[src/rtl/turn_resolver.sv]
// turn_resolver: turn/move controller for the board game. Picks a source piece
// and a destination, validates both against a synchronous board RAM, scans the
// straight path of long scout moves, resolves combat and hands a single move
// command to the board-update logic before passing the turn.
module turn_resolver #(
  parameter int COLS     = 8,
  parameter int ROWS     = 8,
  parameter int XW       = 3,
  parameter int YW       = 3,
  parameter int RANK_W   = 5,
  parameter int TOP_RANK = 7,
  parameter int SCOUT_EN = 1,
  parameter int TURN_CYC = 0
) (
  input  logic              clk,
  input  logic              resetn,
  input  logic              go,
  input  logic              back,
  input  logic [XW-1:0]     sel_x,
  input  logic [YW-1:0]     sel_y,
  output logic [XW-1:0]     rd_x,
  output logic [YW-1:0]     rd_y,
  input  logic [RANK_W:0]   rd_cell,
  output logic              cmd_valid,
  input  logic              cmd_ready,
  output logic [1:0]        cmd,
  output logic [XW-1:0]     src_x,
  output logic [YW-1:0]     src_y,
  output logic [XW-1:0]     dst_x,
  output logic [YW-1:0]     dst_y,
  output logic              turn_player,
  output logic [3:0]        phase,
  output logic              err
);

  localparam int CELL_W = RANK_W + 1;
  localparam int TW     = (TURN_CYC > 0) ? $clog2(TURN_CYC + 1) : 1;
  localparam logic [TW-1:0] TMAX = TW'((TURN_CYC > 0) ? TURN_CYC - 1 : 0);

  localparam logic [RANK_W-1:0] R_FLAG  = RANK_W'(1);
  localparam logic [RANK_W-1:0] R_BOMB  = RANK_W'(2);
  localparam logic [RANK_W-1:0] R_SPY   = RANK_W'(3);
  localparam logic [RANK_W-1:0] R_SCOUT = RANK_W'(4);
  localparam logic [RANK_W-1:0] R_MINER = RANK_W'(5);
  localparam logic [RANK_W-1:0] R_TOP   = RANK_W'(TOP_RANK);

  localparam logic [1:0] C_MOVE  = 2'b00;
  localparam logic [1:0] C_DIE   = 2'b01;
  localparam logic [1:0] C_TRADE = 2'b10;
  localparam logic [1:0] C_WIN   = 2'b11;

  typedef enum logic [3:0] {
    S_SRC     = 4'd0,
    S_SRC_RD  = 4'd1,
    S_SRC_CHK = 4'd2,
    S_DST     = 4'd3,
    S_PATH    = 4'd4,
    S_DST_RD  = 4'd5,
    S_DST_CHK = 4'd6,
    S_ISSUE   = 4'd7,
    S_SWAP    = 4'd8
  } state_t;

  state_t              state_q, state_d;
  logic [XW-1:0]       rd_x_q, rd_x_d, src_x_q, src_x_d, dst_x_q, dst_x_d;
  logic [YW-1:0]       rd_y_q, rd_y_d, src_y_q, src_y_d, dst_y_q, dst_y_d;
  logic [RANK_W-1:0]   src_rank_q, src_rank_d;
  logic [1:0]          cmd_q, cmd_d;
  logic                cmd_valid_q, cmd_valid_d;
  logic                turn_q, turn_d;
  logic                err_q, err_d;
  logic [TW-1:0]       timer_q, timer_d;
  logic                chk_vld_q, chk_vld_d;
  logic                chk_last_q, chk_last_d;

  // One step from cur toward the destination along the axis of the move.
  function automatic logic [XW-1:0] step_x(input logic [XW-1:0] cur, input logic [XW-1:0] from,
                                           input logic [XW-1:0] to);
    if (to > from) return cur + XW'(1);
    else if (to < from) return cur - XW'(1);
    else return cur;
  endfunction

  function automatic logic [YW-1:0] step_y(input logic [YW-1:0] cur, input logic [YW-1:0] from,
                                           input logic [YW-1:0] to);
    if (to > from) return cur + YW'(1);
    else if (to < from) return cur - YW'(1);
    else return cur;
  endfunction

  // Combat outcome for an attacker of rank att hitting a defender of rank def.
  function automatic logic [1:0] resolve(input logic [RANK_W-1:0] att, input logic [RANK_W-1:0] def);
    if (att == def) return C_TRADE;
    else if (def == R_FLAG) return C_WIN;
    else if (def == R_BOMB) return (att == R_MINER) ? C_MOVE : C_DIE;
    else if (att == R_SPY && def == R_TOP) return C_MOVE;
    else if (def == R_SPY) return C_MOVE;
    else if (att > def) return C_MOVE;
    else return C_DIE;
  endfunction

  logic [XW:0]       sel_xe, src_xe, dx_abs;
  logic [YW:0]       sel_ye, src_ye, dy_abs;
  logic              sel_in, line_ok, adjacent, scout_ok, rd_mid, counting, timeout;
  logic [XW-1:0]     path_nx;
  logic [YW-1:0]     path_ny;
  logic [RANK_W-1:0] cell_rank;
  logic              cell_team, cell_blank, cell_wall;

  // Decode the cursor, the requested displacement and the cell being read.
  always_comb begin
    sel_xe     = {1'b0, sel_x};
    sel_ye     = {1'b0, sel_y};
    src_xe     = {1'b0, src_x_q};
    src_ye     = {1'b0, src_y_q};
    sel_in     = (sel_xe < (XW+1)'(COLS)) && (sel_ye < (YW+1)'(ROWS));
    dx_abs     = (sel_xe >= src_xe) ? sel_xe - src_xe : src_xe - sel_xe;
    dy_abs     = (sel_ye >= src_ye) ? sel_ye - src_ye : src_ye - sel_ye;
    // Exactly one axis unchanged: same row or column, and not the source itself.
    line_ok    = (dx_abs == '0) != (dy_abs == '0);
    adjacent   = line_ok && ((dx_abs == (XW+1)'(1)) || (dy_abs == (YW+1)'(1)));
    scout_ok   = (SCOUT_EN != 0) && (src_rank_q == R_SCOUT);
    rd_mid     = (rd_x_q != dst_x_q) || (rd_y_q != dst_y_q);
    path_nx    = step_x(rd_x_q, src_x_q, dst_x_q);
    path_ny    = step_y(rd_y_q, src_y_q, dst_y_q);
    cell_rank  = rd_cell[RANK_W-1:0];
    cell_team  = rd_cell[RANK_W];
    cell_blank = (rd_cell == '0);
    cell_wall  = (rd_cell == {CELL_W{1'b1}});
    counting   = (state_q != S_ISSUE) && (state_q != S_SWAP);
    timeout    = (TURN_CYC > 0) && counting && (timer_q == TMAX);
  end

  // Next-state and datapath updates for the turn sequence.
  always_comb begin
    state_d     = state_q;
    rd_x_d      = rd_x_q;
    rd_y_d      = rd_y_q;
    src_x_d     = src_x_q;
    src_y_d     = src_y_q;
    dst_x_d     = dst_x_q;
    dst_y_d     = dst_y_q;
    src_rank_d  = src_rank_q;
    cmd_d       = cmd_q;
    cmd_valid_d = cmd_valid_q;
    turn_d      = turn_q;
    err_d       = 1'b0;
    timer_d     = timer_q;
    chk_vld_d   = 1'b0;
    chk_last_d  = 1'b0;
    if (TURN_CYC > 0 && counting) timer_d = timer_q + TW'(1);

    case (state_q)
      S_SRC: begin
        if (go) begin
          if (sel_in) begin
            src_x_d = sel_x;
            src_y_d = sel_y;
            rd_x_d  = sel_x;
            rd_y_d  = sel_y;
            state_d = S_SRC_RD;
          end else begin
            err_d = 1'b1;
          end
        end
      end
      S_SRC_RD: state_d = S_SRC_CHK;
      S_SRC_CHK: begin
        if (!cell_blank && !cell_wall && cell_team == turn_q &&
            cell_rank != R_FLAG && cell_rank != R_BOMB) begin
          src_rank_d = cell_rank;
          state_d    = S_DST;
        end else begin
          err_d   = 1'b1;
          state_d = S_SRC;
        end
      end
      S_DST: begin
        if (back) begin
          state_d = S_SRC;
        end else if (go) begin
          dst_x_d = sel_x;
          dst_y_d = sel_y;
          if (!sel_in || !line_ok) begin
            err_d = 1'b1;
          end else if (adjacent) begin
            rd_x_d  = sel_x;
            rd_y_d  = sel_y;
            state_d = S_DST_RD;
          end else if (scout_ok) begin
            rd_x_d  = step_x(src_x_q, src_x_q, sel_x);
            rd_y_d  = step_y(src_y_q, src_y_q, sel_y);
            state_d = S_PATH;
          end else begin
            err_d = 1'b1;
          end
        end
      end
      S_PATH: begin
        // rd_cell lags the address by a cycle, so chk_vld/chk_last describe
        // the intermediate cell addressed in the previous cycle.
        if (rd_mid) begin
          rd_x_d     = path_nx;
          rd_y_d     = path_ny;
          chk_vld_d  = 1'b1;
          chk_last_d = (path_nx == dst_x_q) && (path_ny == dst_y_q);
        end
        if (chk_vld_q && !cell_blank) begin
          err_d   = 1'b1;
          state_d = S_DST;
        end else if (chk_vld_q && chk_last_q) begin
          state_d = S_DST_RD;
        end
      end
      S_DST_RD: state_d = S_DST_CHK;
      S_DST_CHK: begin
        if (cell_wall || (!cell_blank && cell_team == turn_q)) begin
          err_d   = 1'b1;
          state_d = S_DST;
        end else begin
          cmd_d       = cell_blank ? C_MOVE : resolve(src_rank_q, cell_rank);
          cmd_valid_d = 1'b1;
          state_d     = S_ISSUE;
        end
      end
      S_ISSUE: begin
        if (cmd_ready) begin
          cmd_valid_d = 1'b0;
          state_d     = S_SWAP;
        end
      end
      S_SWAP: begin
        turn_d  = ~turn_q;
        timer_d = '0;
        state_d = S_SRC;
      end
      default: state_d = S_SRC;
    endcase

    if (timeout) begin
      state_d     = S_SRC;
      err_d       = 1'b1;
      turn_d      = ~turn_q;
      timer_d     = '0;
      cmd_valid_d = 1'b0;
    end
  end

  // State and datapath registers with asynchronous clear.
  always_ff @(posedge clk or negedge resetn) begin
    if (!resetn) begin
      state_q     <= S_SRC;
      rd_x_q      <= '0;
      rd_y_q      <= '0;
      src_x_q     <= '0;
      src_y_q     <= '0;
      dst_x_q     <= '0;
      dst_y_q     <= '0;
      src_rank_q  <= '0;
      cmd_q       <= '0;
      cmd_valid_q <= 1'b0;
      turn_q      <= 1'b0;
      err_q       <= 1'b0;
      timer_q     <= '0;
      chk_vld_q   <= 1'b0;
      chk_last_q  <= 1'b0;
    end else begin
      state_q     <= state_d;
      rd_x_q      <= rd_x_d;
      rd_y_q      <= rd_y_d;
      src_x_q     <= src_x_d;
      src_y_q     <= src_y_d;
      dst_x_q     <= dst_x_d;
      dst_y_q     <= dst_y_d;
      src_rank_q  <= src_rank_d;
      cmd_q       <= cmd_d;
      cmd_valid_q <= cmd_valid_d;
      turn_q      <= turn_d;
      err_q       <= err_d;
      timer_q     <= timer_d;
      chk_vld_q   <= chk_vld_d;
      chk_last_q  <= chk_last_d;
    end
  end

  assign rd_x        = rd_x_q;
  assign rd_y        = rd_y_q;
  assign src_x       = src_x_q;
  assign src_y       = src_y_q;
  assign dst_x       = dst_x_q;
  assign dst_y       = dst_y_q;
  assign cmd         = cmd_q;
  assign cmd_valid   = cmd_valid_q;
  assign turn_player = turn_q;
  assign phase       = state_q;
  assign err         = err_q;

endmodule

[config.mk]
export PLATFORM = asap7
export DESIGN_NAME = turn_resolver
export DESIGN_NICKNAME = d
export VERILOG_FILES = /design/src/rtl/turn_resolver.sv
export SDC_FILE = /design/constraint.sdc
export NUM_CORES = 1
export LEC_CHECK = 0
export BUFFER_PORTS_ARGS = -buffer_cell BUFx2_ASAP7_75t_R
export CORE_ASPECT_RATIO = 1.2
export CORE_MARGIN = 1
export CORE_UTILIZATION = 30
export CORNER = BC
export CTS_CLUSTER_DIAMETER = 50
export DETAILED_ROUTE_END_ITERATION = 7
export GPL_TIMING_DRIVEN = 0
export PLACE_DENSITY = 0.61
export SLEW_MARGIN = 20
export SYNTH_ARGS = -nofsm -noshare
export SYNTH_HDL_FRONTEND = slang
export SYNTH_SLANG_ARGS = --single-unit
[constraint.sdc]
# times in ps, capacitances in fF
create_clock -name clk -period 493 [get_ports clk]
set_input_delay 73.95 -clock clk [delete_from_list [all_inputs] [get_ports clk]]
set_output_delay 73.95 -clock clk [all_outputs]
set_load 1 [all_outputs]
## After elaboration in Yosys (flattened, before gate mapping)

Cells that the tools add are included.

- Output and inout bits: 27
- Logic and storage cells: 169
- Input bits: 17
- Bits in registers: 34

- Reduce and logical (&&, ||, !) cells: 28
- Order comparisons: 11
- Mux-type cells: 62
- Equality and inequality tests: 39
- Bitwise operators: 3
- Add/sub/neg operators: 12

Operator list:

| kind | number |
|---|---|
| 2-to-1 mux 3 bit | 23 |
| 2-to-1 mux 4 bit | 11 |
| case mux 4 bit (8 select lines) | 1 |
| 2-to-1 mux 1 bit | 19 |
| case mux 3 bit (3 select lines) | 2 |
| == test 4 x 3 -> 1 bit (second input constant) | 4 |
| subtractor 3 x 3 -> 4 bit | 4 |
| == test 5 x 2 -> 1 bit (second input constant) | 3 |
| == test 5 x 3 -> 1 bit (second input constant) | 3 |
| != test 2 bit (second input constant) | 7 |
| adder 3 x 1 -> 3 bit (second input constant) | 4 |
| == test 4 x 1 -> 1 bit (second input constant) | 3 |
| greater-than comparator 3 bit | 4 |
| zero test 4 bit | 3 |
| less-than comparator 3 bit | 4 |
| != test 3 bit (second input constant) | 4 |
| subtractor 3 x 1 -> 3 bit (second input constant) | 4 |
| logical AND 1 bit | 10 |
| == test 4 x 2 -> 1 bit (second input constant) | 2 |
| 2-to-1 mux 2 bit | 4 |
| AND reduction 7 bit | 1 |
| == test 3 bit | 2 |
| == test 6 bit (second input constant) | 1 |
| >= comparator 3 bit | 2 |
| other kinds (21) | 30 |

## Logic depth before layout (Yosys ltp)

Gate-level depths: netlist of the first run.

- Depth after elaboration: 10
- Gate-level depth with buffers: 10
- Mapped depth without buffers: 8

## Worst setup path after synthesis of the first run

OpenSTA, ideal clock, no wires.

- Path type: in2reg
- From: input sel_y[1]
- To: register rd_y_q[1], in the netlist rd_y[1]
- Arrival: 273.3 ps
- Setup slack: 204.9 ps
- Data required time: 478.3 ps
- Buffers on the path: 2
- Library setup time: 14.7 ps
- Stages on the path: 9
- Cell sequence: BUFx2 > XOR2x2 > AND3x2 > XOR2x2 > OA211x2 > OA211x2 > BUFx6f > NOR2x2 > OA31x2

- Word-level cells in the longest chain between the ends: 10
- Elaborated cells on any way between the ends: 23
- Classes of those cells: add/sub (2); order compare (3); eq/ne (4); mux (10); reduce/logical (4)

Ends and longest elaborated chain:

| item | RTL line | text |
|---|---|---|
| from (decl) | 20 | `input logic [YW-1:0] sel_y,` |
| subtractor 3 x 3 -> 4 bit or >= comparator 3 bit (tied branches) | 118 | `dy_abs = (sel_ye >= src_ye) ? sel_ye - src_ye : src_ye - sel_ye;` |
| 2-to-1 mux 4 bit | 118 |  |
| zero test 4 bit or == test 4 x 1 -> 1 bit (tied branches) | 120, 121 |  |
| != test 1 bit or logical OR 1 bit (tied branches) | 120, 121 |  |
| logical AND 1 bit | 121 | `adjacent = line_ok && ((dx_abs == (XW+1)'(1)) \|\| (dy_abs == (YW+1)'(1)));` |
| 2-to-1 mux 3 bit | 186 | `end else if (adjacent) begin` |
| 2-to-1 mux 3 bit | 184 | `if (!sel_in \|\| !line_ok) begin` |
| 2-to-1 mux 3 bit | 181 | `end else if (go) begin` |
| 2-to-1 mux 3 bit | 179 | `if (back) begin` |
| case mux 3 bit (3 select lines) | 153 | `case (state_q)` |
| to (signal assigned) | 270 | `rd_y_q <= rd_y_d;` |
| to (decl) | 66 | `logic [YW-1:0] rd_y_q, rd_y_d, src_y_q, src_y_d, dst_y_q, dst_y_d;` |

Parallel ways exist; a longest one is shown, timed or not. The select of a mux whose other input is x is not followed.
A chain may end at the register's enable or synchronous reset.

## Worst setup path in the final report of the first run

- From: register src_y_q[1], in the netlist src_y[1]
- To: register rd_y_q[2], in the netlist rd_y[2]

- Word-level cells in the longest chain between the ends: 10
- Elaborated cells on any way between the ends: 29
- Classes of those cells: add/sub (4); order compare (5); eq/ne (4); mux (12); reduce/logical (4)

Ends and longest elaborated chain:

| item | RTL line | text |
|---|---|---|
| from (decl) | 66 |  |
| from (signal assigned) | 272 | `src_y_q <= src_y_d;` |
| subtractor 3 x 3 -> 4 bit or >= comparator 3 bit (tied branches) | 118 |  |
| 2-to-1 mux 4 bit | 118 |  |
| zero test 4 bit or == test 4 x 1 -> 1 bit (tied branches) | 120, 121 |  |
| != test 1 bit or logical OR 1 bit (tied branches) | 120, 121 |  |
| logical AND 1 bit | 121 |  |
| 2-to-1 mux 3 bit | 186 |  |
| 2-to-1 mux 3 bit | 184 |  |
| 2-to-1 mux 3 bit | 181 |  |
| 2-to-1 mux 3 bit | 179 |  |
| case mux 3 bit (3 select lines) | 153 |  |

Parallel ways exist; a longest one is shown, timed or not. The select of a mux whose other input is x is not followed.

==> results of run 1 <==
-- sequential cells by signal (all words and copies together), names as in the netlist, 2 cells and up --
signal / count
cmd: 2
dst_x: 3
dst_y: 3
phase: 4
rd_x: 3
rd_y: 3
src_rank_q: 5
src_x: 3
src_y: 3
-- cells by family (layout without fill, tap and decap cells) --
family          count (synthesis)  count (layout)
buf+inv                        71             115
fa+ha+maj                       5               5
other cells                     1              34
xor+xnor                       41              41
compound gates                103             103
simple gates                  109             109
flops                          34              34
-- through the flow --
| step | setup WS (ps) | instance area [µm²] | hold slack, ps |
|---|---|---|---|
| after global routing | 200 | 55.7 | 42.5 |
| after floorplan | 205 | 49.1 | 37.2 |
| after CTS | 208 | 55.7 | 40.5 |
| after detailed placement | 172 | 54.6 | 40.2 |
| final | 208 | 55.7 | 39.4 |
| after global placement | 172 | 54.6 | 39.2 |
-- routing by layer --
metal  global-route usage (%)  wire length, µm  vias up
M1                          -                -     1367
M2                       13.5              400     1994
M3                       12.9              538      162
M4                       2.11               96       18
M5                       1.02               14        0
M6                          0                0        0
M7                          0                0        -
-- worst paths after layout --
| path | to | from | depth (start not counted) |
|---|---|---|---|
| setup / recovery | rd_y[2] | src_y[1] | 9 |
| hold / removal | cmd_valid | cmd_valid | 1 |
| setup reg to reg | rd_y[2] | src_y[1] | 9 |
| hold reg to reg | cmd_valid | cmd_valid | 1 |
| max in group asynchronous | src_rank_q[3] | resetn | 1 |
| min in group asynchronous | src_y[2] | resetn | 1 |
-- power breakdown --
group	switching, mW	leakage [nW]	internal [mW]	total, mW
sequential	0.0555	3.90	0.174	0.229
combinational	0.380	25.6	0.468	0.847
clock	0.0374	0.837	0.0514	0.0888
total	0.473	30.4	0.692	1.17
-- area by class of cell --
cell class	count	area [µm²]
fill	745	98.9
multi-input combinational	258	30.4
sequential	34	12.9
tap	100	2.92
timing repair buffer	36	2.62
buffer	24	2.25
inverter	47	2.08
tie	34	1.49
clock buffer	8	1.04
-- cell usage in the layout (no fill, tap or decap), types with 4 or more instances in the layout --
| cell | synthesis | layout |
|---|---|---|
| OA31x2 | 4 | 4 |
| XNOR2x2 | 28 | 28 |
| FAx1 | 4 | 4 |
| OR3x1 | 14 | 14 |
| BUFx6f | 4 | 4 |
| AND3x1 | 19 | 19 |
| AO22x1 | 9 | 9 |
| AND2x2 | 11 | 11 |
| AND4x1 | 10 | 10 |
| AO21x1 | 31 | 31 |
| AOI21x1 | 9 | 9 |
| AOI211x1 | 5 | 5 |
| XOR2x2 | 13 | 13 |
| INVx1 | 45 | 45 |
| BUFx4 | 0 | 5 |
| OA21x2 | 15 | 15 |
| NOR2x1 | 16 | 16 |
| NAND2x1 | 15 | 15 |
| OA211x2 | 11 | 11 |
| BUFx2 | 14 | 50 |
| NAND3x1 | 4 | 4 |
| TIEHIx1 | 1 | 34 |
| OR2x2 | 6 | 6 |
| BUFx4f | 4 | 4 |
| AO221x1 | 6 | 6 |
| DFFASRHQNx1 | 34 | 34 |
-- worst reg2reg max path, stage by stage (launching register included) --
cell         delay [ps]
DFFASRHQNx1          52
BUFx4f               25
XOR2x2               26
AND3x2               24
XOR2x2               26
OA211x2              35
OA211x2              27
BUFx6f               16
NOR2x2               14
OA31x2               26
==> results.toml, run 1 <==
[floorplan]
rows = 50
die_h_um = 15.8
core_um2 = 155
io_pins = 44
dieArea_um2 = 213
die_w_um = 13.5
start_util_pct = 30.8

[placed_design]
dpl.hpwl_um = 806
port_buffers = 36
dp.cells = 533
gp_congestion = 0.539

[clock_tree]
cts_sinks = 34
cts_buffers = 5
cts_tree = "built"
post_cts.repair.setup_buffers = 0
cts.repair.resized = 0
max-clock-path-buffers = 2
clkLatencyLatePin_ps = 42
path_clk_slew_ps = 16
holdBufCountCts = 0
cts_root_buffer = "BUFx4"
htreeDepth = 2

[setup_path]
reg2reg_slack_ps = 208
required_ps = 521
crit_family = "compound AO/OA/AOI/OAI gates"
cp-end-kind = "register"
cp.arrival_ps = 313
crit_type = "register to register"
critPathMaxStageDelay_ps = 52
crit_path_start_kind = "register"
critical_path.max_fanout = 10
cp_cell_sequence = "BUFx4f -> XOR2x2 -> AND3x2 -> XOR2x2 -> OA211x2 -> OA211x2 -> BUFx6f -> NOR2x2 -> OA31x2"
crit_buf_inv = 2
critPathSlowestCell = "DFFASRHQNx1"

[synthesis]
synth_top_area_share_pct = 27.1
synth_top_cell_by_area = "DFFASRHQNx1"
synth_cells = 364
synth_common_cells = "45 x INVx1, 34 x DFFASRHQNx1, 31 x AO21x1"
async_reset_ff_share_pct = 100
yosys.area_share.adder_pct = 1.99
ys_top_cells_by_area = "DFFASRHQNx1 27%, XNOR2x2 9.4%, AO21x1 5.7%, XOR2x2 4.4%, INVx1 4.1%"
synth_area_um2 = 47.6
synth_compound_area_share_pct = 26.1
syn_area_per_cell_um2 = 0.131
synth-main-ff-cell = "DFFASRHQNx1"
ys_types = 42
synth_comb_area_leader = "compound AO/OA/AOI/OAI gates"
synth_most_common_cell = "INVx1"
yosys.area_share.simple_pct = 21.9
ys.warnings.count = 1
ys_seq_area_share_pct = 27.1
synth-xor-area-share_pct = 13.8
ys_ff_latch = 34

[sta]
tightest_slew_ps = 119
drv_slew = 0
setup_violations = 0
period_needed_ps = 285
relSlewSlack_pct = 62.9
fin_tns_setup_ps = 0
max_freq_ghz = 3.50
post-route-period-util_pct = 57.9
rsz0062_at_grt = "false"
skew_ps = 2.98
finalHoldViolCount = 0

[layout]
stdcell_count = 541
final_core_util_pct = 36.0
antenna_cells = 0
area_growth_pct = 16.8
drive_gt1_share_pct = 38.8
nNetsFinal = 461

[job]
cap_viol_max_count = 0

[route]
first_pass_iters = 4
vias = 3541
drc_errors = 0
drtIter0Drc = 76
postRouteAntennaNets = 0
wl_per_cell_um = 1.94
routed_wl_um = 1050
viasPerCell = 6.55

[global_routing]
grt_max_degree = 35
overflow = 0
grt_pass1_vias = 3288
grt_pass1_wl_um = 1650
grt_usage_pct = 6.10

[pwr]
max-vdd-ir-drop_mv = 3.48
power_density_mw_per_mm2 = 20900
cellLeakagePower_nw = 30.4
fin_total_pwr_mw = 1.17

[run_status]
status = "finished clean"

[min_path]
hp-class = "register to register"
(Power assumes the default switching activity.)
==> run 2, diff against run 1 <==
==> constraint.sdc (replaced) <==
# times in ps, capacitances in fF
create_clock -name clk -period 280 [get_ports clk]
set_input_delay 42 -clock clk [delete_from_list [all_inputs] [get_ports clk]]
set_output_delay 42 -clock clk [all_outputs]
set_load 1 [all_outputs]
==> results.toml, run 2 (synthesis results as in run 1) <==
[route]
wl_per_cell_um = 1.93
drc_errors = 0
route.m4.wl_um = 93
postRouteAntennaNets = 0
wl_m2_um = 401
drtIter0Drc = 82
routed_wl_um = 1050
m3_length_um = 543
vias = 3559
first_pass_iters = 3
viasPerCell = 6.52

[floorplan]
die_h_um = 15.8
dieArea_um2 = 213
core_um2 = 155
rows = 50
start_util_pct = 30.8
io_pins = 44
die_w_um = 13.5

[pwr]
combinationalPowerShare_pct = 73.1
seqPwrFrac_pct = 19.3
power.switching_mw = 0.837
swShare_pct = 40.3
cellLeakagePower_nw = 30.9
power_density_mw_per_mm2 = 36900
max-vdd-ir-drop_mv = 6.14
p_int_mw = 1.24
clockPowerShare_pct = 7.5
fin_total_pwr_mw = 2.07

[clock_tree]
max-clock-path-buffers = 2
cts_buffers = 5
cts_root_buffer = "BUFx4"
clkLatencyLatePin_ps = 42
cts_sinks = 34
path_clk_slew_ps = 16
htreeDepth = 2
cts_tree = "built"

[layout]
stdcell_area_um2 = 56.2
regMostFlops = "src_rank_q"
final_cell_mix = "50 x BUFx2, 45 x INVx1, 34 x DFFASRHQNx1, 34 x TIEHIx1, 31 x AO21x1"
area_growth_pct = 17.9
n_fill_cell = 746
antenna_cells = 0
nNetsFinal = 466
largest_register_ffs = 5
final_core_util_pct = 36.4
drive_gt1_share_pct = 39.5
layout_commonest_cell = "BUFx2"
stdcell_count = 546

[placed_design]
dpl_cell_area_um2 = 54.6
port_buffers = 36
dp.cells = 533
pre_cts_slack_ps = -9.13
dpl.hpwl_um = 806
gp_congestion = 0.539

[job]
cap_viol_max_count = 0

[min_path]
hp-class = "primary input to register"
min_to = "src_y[2]"
hold_path.startpoint = "sel_y[2]"
holdPathStages = 2

[sta]
period_needed_ps = 272
fin_tns_setup_ps = 0
rsz0062_at_grt = "false"
max_freq_ghz = 3.68
post-route-worst-setup-slack_ps = 8.32
post-route-period-util_pct = 97.0
setup_violations = 0
skew_ps = 2.96
finalHoldViolCount = 0
relSlewSlack_pct = 62.7
tightest_slew_ps = 119
whs_ps = 14.7
drv_slew = 0

[setup_path]
crit_path_start_kind = "register"
required_ps = 308
reg2reg_slack_ps = 8
critical_path.max_fanout = 10
critPathMaxStageDelay_ps = 47
crit_family = "compound AO/OA/AOI/OAI gates"
cp.arrival_ps = 300
cp_cell_sequence = "BUFx6f -> XOR2x2 -> AND3x2 -> XOR2x2 -> OA211x2 -> OA211x2 -> BUFx6f -> NOR2x2 -> OA31x2"
cp-end-kind = "register"
crit_buf_inv = 2
critPathSlowestCell = "DFFASRHQNx1"
reg2reg_from = "src_y[1]"
r2r_cells = 9
regToRegEndpoint = "rd_y[2]"
crit_type = "register to register"

[global_routing]
grt_pass1_wl_um = 1650
grt_usage_pct = 6.12
grt_max_degree = 35
grt_pass1_vias = 3301
overflow = 0

[run_status]
status = "finished clean"
-- run 2: cell count changes in the layout (fill, tap and decap cells not counted), sizes merged --
cell  before  now
BUF       68   73
-- run 2: worst max-delay path by stage --
stage,startpoint,endpoint,slack (ps),cells past startpoint
6_report,src_y[1],rd_y[2],8,9
5_1_grt,src_y[1],rd_y[2],0.9,9
4_1_cts,src_x[1],rd_y[2],2,9
3_5_place_dp,sel_y[1],rd_y[1],-9,10
3_3_place_gp,sel_y[1],rd_y[1],-9,10
2_1_floorplan,src_y[1],rd_y[1],14,9
-- run 2: power by group through the flow --
| stage | combinational (mW) | sequential, mW | clock (mW) |
|---|---|---|---|
| 2_1_floorplan | 1.30 | 0.393 | 0 |
| 3_3_place_gp | 1.48 | 0.406 | 0 |
| 3_5_place_dp | 1.49 | 0.408 | 0 |
| 4_1_cts | 1.50 | 0.402 | 0.160 |
| 5_1_grt | 1.58 | 0.407 | 0.166 |
| 6_report | 1.52 | 0.401 | 0.156 |
-- run 2: worst reg2reg max path: cells and delay by family (launching register included) --
| family | cells | stage delay (ps) |
|---|---|---|
| XOR/XNOR | 2 | 52 |
| flip-flops | 1 | 47 |
| buffers and inverters | 2 | 37 |
| AO/OA/AOI/OAI | 3 | 84 |
| AND/OR/NAND/NOR | 2 | 38 |
-- run 2: cell type report --
| cell class | count | area [µm²] | share of cell area [%] |
|---|---|---|---|
| repair buffers | 41 | 3.06 | 5.45 |
| inverters | 47 | 2.08 | 3.71 |
| plain buffers | 24 | 2.33 | 4.15 |
| well taps | 100 | 2.92 | 5.19 |
| flip-flops and latches | 34 | 12.9 | 22.9 |
| multi-input cells | 258 | 30.4 | 54.1 |
| tie cells | 34 | 1.49 | 2.65 |
| clock buffers | 8 | 1.04 | 1.84 |
-- run 2: layer usage --
metal  GRT usage (%)  up-vias  part of all wire (%)
M4              2.11       21                   8.8
M5              1.02        0                   1.3
M1                 -     1377                     -
M2              13.5     2021                    38
M6                 0        0                     0
M3              12.9      140                    52
M7                 0        -                     0
-- run 2: what timing repair did --
| item | in CTS | in global routing |
|---|---|---|
| hold buffers | 0 | 0 |
| setup endpoints to repair | 2 | 4 |
| pin swaps | 0 | 1 |
| gates resized for setup | 1 | 1 |
| setup buffers | 1 | 4 |
| endpoints found under the hold margin | 0 | 0 |
==> run 3, diff against run 2 <==
--- a/config.mk
+++ b/config.mk
@@ -5,6 +5,7 @@
 export SDC_FILE = /design/constraint.sdc
 export NUM_CORES = 1
 export LEC_CHECK = 0
+export ABC_AREA = 1
 export BUFFER_PORTS_ARGS = -buffer_cell BUFx2_ASAP7_75t_R
 export CORE_ASPECT_RATIO = 1.2
 export CORE_MARGIN = 1
==> results.toml, run 3 <==
[synthesis]
synth_most_common_cell = "INVx1"
ys_types = 39
synth_top_area_share_pct = 26.1
synth_cells = 420
syn_area_per_cell_um2 = 0.118
synth_area_um2 = 49.4
ys_ff_latch = 34
ys.warnings.count = 1
synth-main-ff-cell = "DFFASRHQNx1"
ys_top_cells_by_area = "DFFASRHQNx1 26%, NAND2x1 12%, OAI21x1 8.0%, NOR2x1 8.0%, INVx1 6.0%"
synth_common_cells = "68 x INVx1, 67 x NAND2x1, 45 x NOR2x1"
synth_top_cell_by_area = "DFFASRHQNx1"
ys_seq_area_share_pct = 26.1
async_reset_ff_share_pct = 100

[layout]
largest_register_ffs = 5
n_fill_cell = 803
regMostFlops = "src_rank_q"
drive_gt1_share_pct = 27.7
antenna_cells = 0
area_growth_pct = 19.5
final_cell_mix = "67 x INVx1, 67 x NAND2x1, 47 x BUFx2"
final_core_util_pct = 36.8
nNetsFinal = 539

[route]
routed_wl_um = 1030
wl_per_cell_um = 1.67
viasPerCell = 5.90
first_pass_iters = 2
drc_errors = 0
drtIter0Drc = 60
vias = 3653
postRouteAntennaNets = 0

[floorplan]
dieArea_um2 = 220
core_um2 = 161
die_h_um = 16.1
io_pins = 44
start_util_pct = 30.8
rows = 51
die_w_um = 13.7

[global_routing]
overflow = 0
grt_usage_pct = 5.77
grt_pass1_vias = 3482
busiest_layer = "M3"
grt_pass1_wl_um = 1650
grt_max_degree = 35
grtUsagem3_pct = 13.1
grtUsagem2_pct = 11.7
globalRoutem4Util_pct = 1.54

[clock_tree]
path_clk_slew_ps = 16
cts_root_buffer = "BUFx4"
cts_sinks = 34
clkLatencyLatePin_ps = 41
cts_buffers = 5
cts_tree = "built"
holdBufCountCts = 0
htreeDepth = 2
max-clock-path-buffers = 2

[sta]
finalHoldViolCount = 0
relSlewSlack_pct = 63.0
post-route-period-util_pct = 98.0
post-route-worst-setup-slack_ps = 5.74
tightest_slew_ps = 118
setup_violations = 0
drv_slew = 0
skew_ps = 2.71
rsz0062_at_grt = "true"
max_freq_ghz = 3.65
period_needed_ps = 274

[pwr]
max-vdd-ir-drop_mv = 5.47
power_density_mw_per_mm2 = 34800
cellLeakagePower_nw = 32.3

[placed_design]
gp_congestion = 0.545
port_buffers = 41
pre_cts_slack_ps = -24.5
dpl.hpwl_um = 822

[run_status]
status = "finished clean"

[setup_path]
required_ps = 308
crit_path_start_kind = "register"
cp-end-kind = "register"
crit_type = "register to register"
cp.arrival_ps = 302
critical_path.max_fanout = 6

[min_path]
hp-class = "primary input to register"

[job]
cap_viol_max_count = 0
run 3: cell count changes after synthesis, moves of 7 or more:
cell     before  now
AO21x1       31   23
AO22x1        9    2
BUFx2        14    6
OR3x1        14    2
AOI21x1       9   21
NAND2x1      15   67
OA211x2      11    2
INVx2         2   11
OAI21x1       3   34
INVx1        45   68
NOR2x1       16   45
OA21x2       15    8
XNOR2x2      28    7
run 3: cell families after synthesis:
| family | share of synthesized area [%] |
|---|---|
| other cells | 0.0885 |
| buf+inv | 10.9 |
| flops | 26.1 |
| fa+ha+maj | 1.65 |
| compound gates | 23.1 |
| xor+xnor | 7.85 |
| simple gates | 30.4 |
run 3: through the flow:
stage / setup TNS, ps / hold slack, ps / cell area [µm²] / instances / power (mW)
3_5_place_dp: -164 / 39.9 / 56.8 / 596 / 1.87
2_1_floorplan: 0 / 25.1 / 50.9 / 453 / 1.67
6_report: 0 / 14.8 / 59.1 / 619 / 2.05
5_1_grt: -11.6 / 13.3 / 59.1 / 619 / 2.14
4_1_cts: 0 / 13.3 / 58.1 / 609 / 2.02
3_3_place_gp: -112 / 39.4 / 56.8 / 596 / 1.85
run 3: path summary, 6_finish.rpt:
kind | start | endpoint | slack (ps) | depth (start not counted)
worst max register to register | src_x[0] | rd_x[1] | 6 | 13
worst min register to register | cmd[0] | cmd[0] | 40 | 1
worst min-delay path | sel_x[2] | dst_x[2] | 15 | 2
min in group asynchronous | resetn | cmd[0] | 21 | 1
worst max-delay path | src_x[0] | rd_x[1] | 6 | 13
max in group asynchronous | resetn | rd_y[2] | 236 | 1
run 3: power breakdown:
part           internal [mW]  switching, mW
clock network         0.0589         0.0607
registers              0.293         0.0825
logic                  0.707          0.851
total                   1.06          0.994
run 3: what timing repair did:
| item | in CTS | in global routing |
|---|---|---|
| pin swaps | 4 | 22 |
| hold endpoints to repair | 0 | 0 |
| setup buffers | 7 | 10 |
| endpoints found under the setup margin | 9 | 7 |
| gates resized for setup | 1 | 0 |
run 3: cell type report:
cell class              instances  area (µm²)  area share [%]
tie cells                      34        1.49            2.52
clock buffers                   6       0.685            1.16
flip-flops and latches         34        12.9            21.8
inverters                      80        3.78            6.39
multi-input cells             291        31.1            52.7
repair buffers                 58        4.53            7.68
plain buffers                  14        1.60            2.71
well taps                     102        2.97            5.03
run 3: layer usage:
metal | vias up | wire length [µm]
M1 | 1478 | -
M2 | 2030 | 378
M3 | 120 | 568
M4 | 25 | 58
M5 | 0 | 26
M6 | 0 | 0
M7 | - | 0
run 3: worst max-delay path, stage by stage (launching register included):
cell and delay [ps]:
DFFASRHQNx1 56, NOR2x1 20, INVx2 15, FAx1 38
OAI21x1 14, NOR2x1 11, NOR2x1 12, INVx1 9
NAND2x1 8, AOI21x1 17, OAI21x1 9, AOI21x1 27
NAND2x1 12, NAND2x1 9
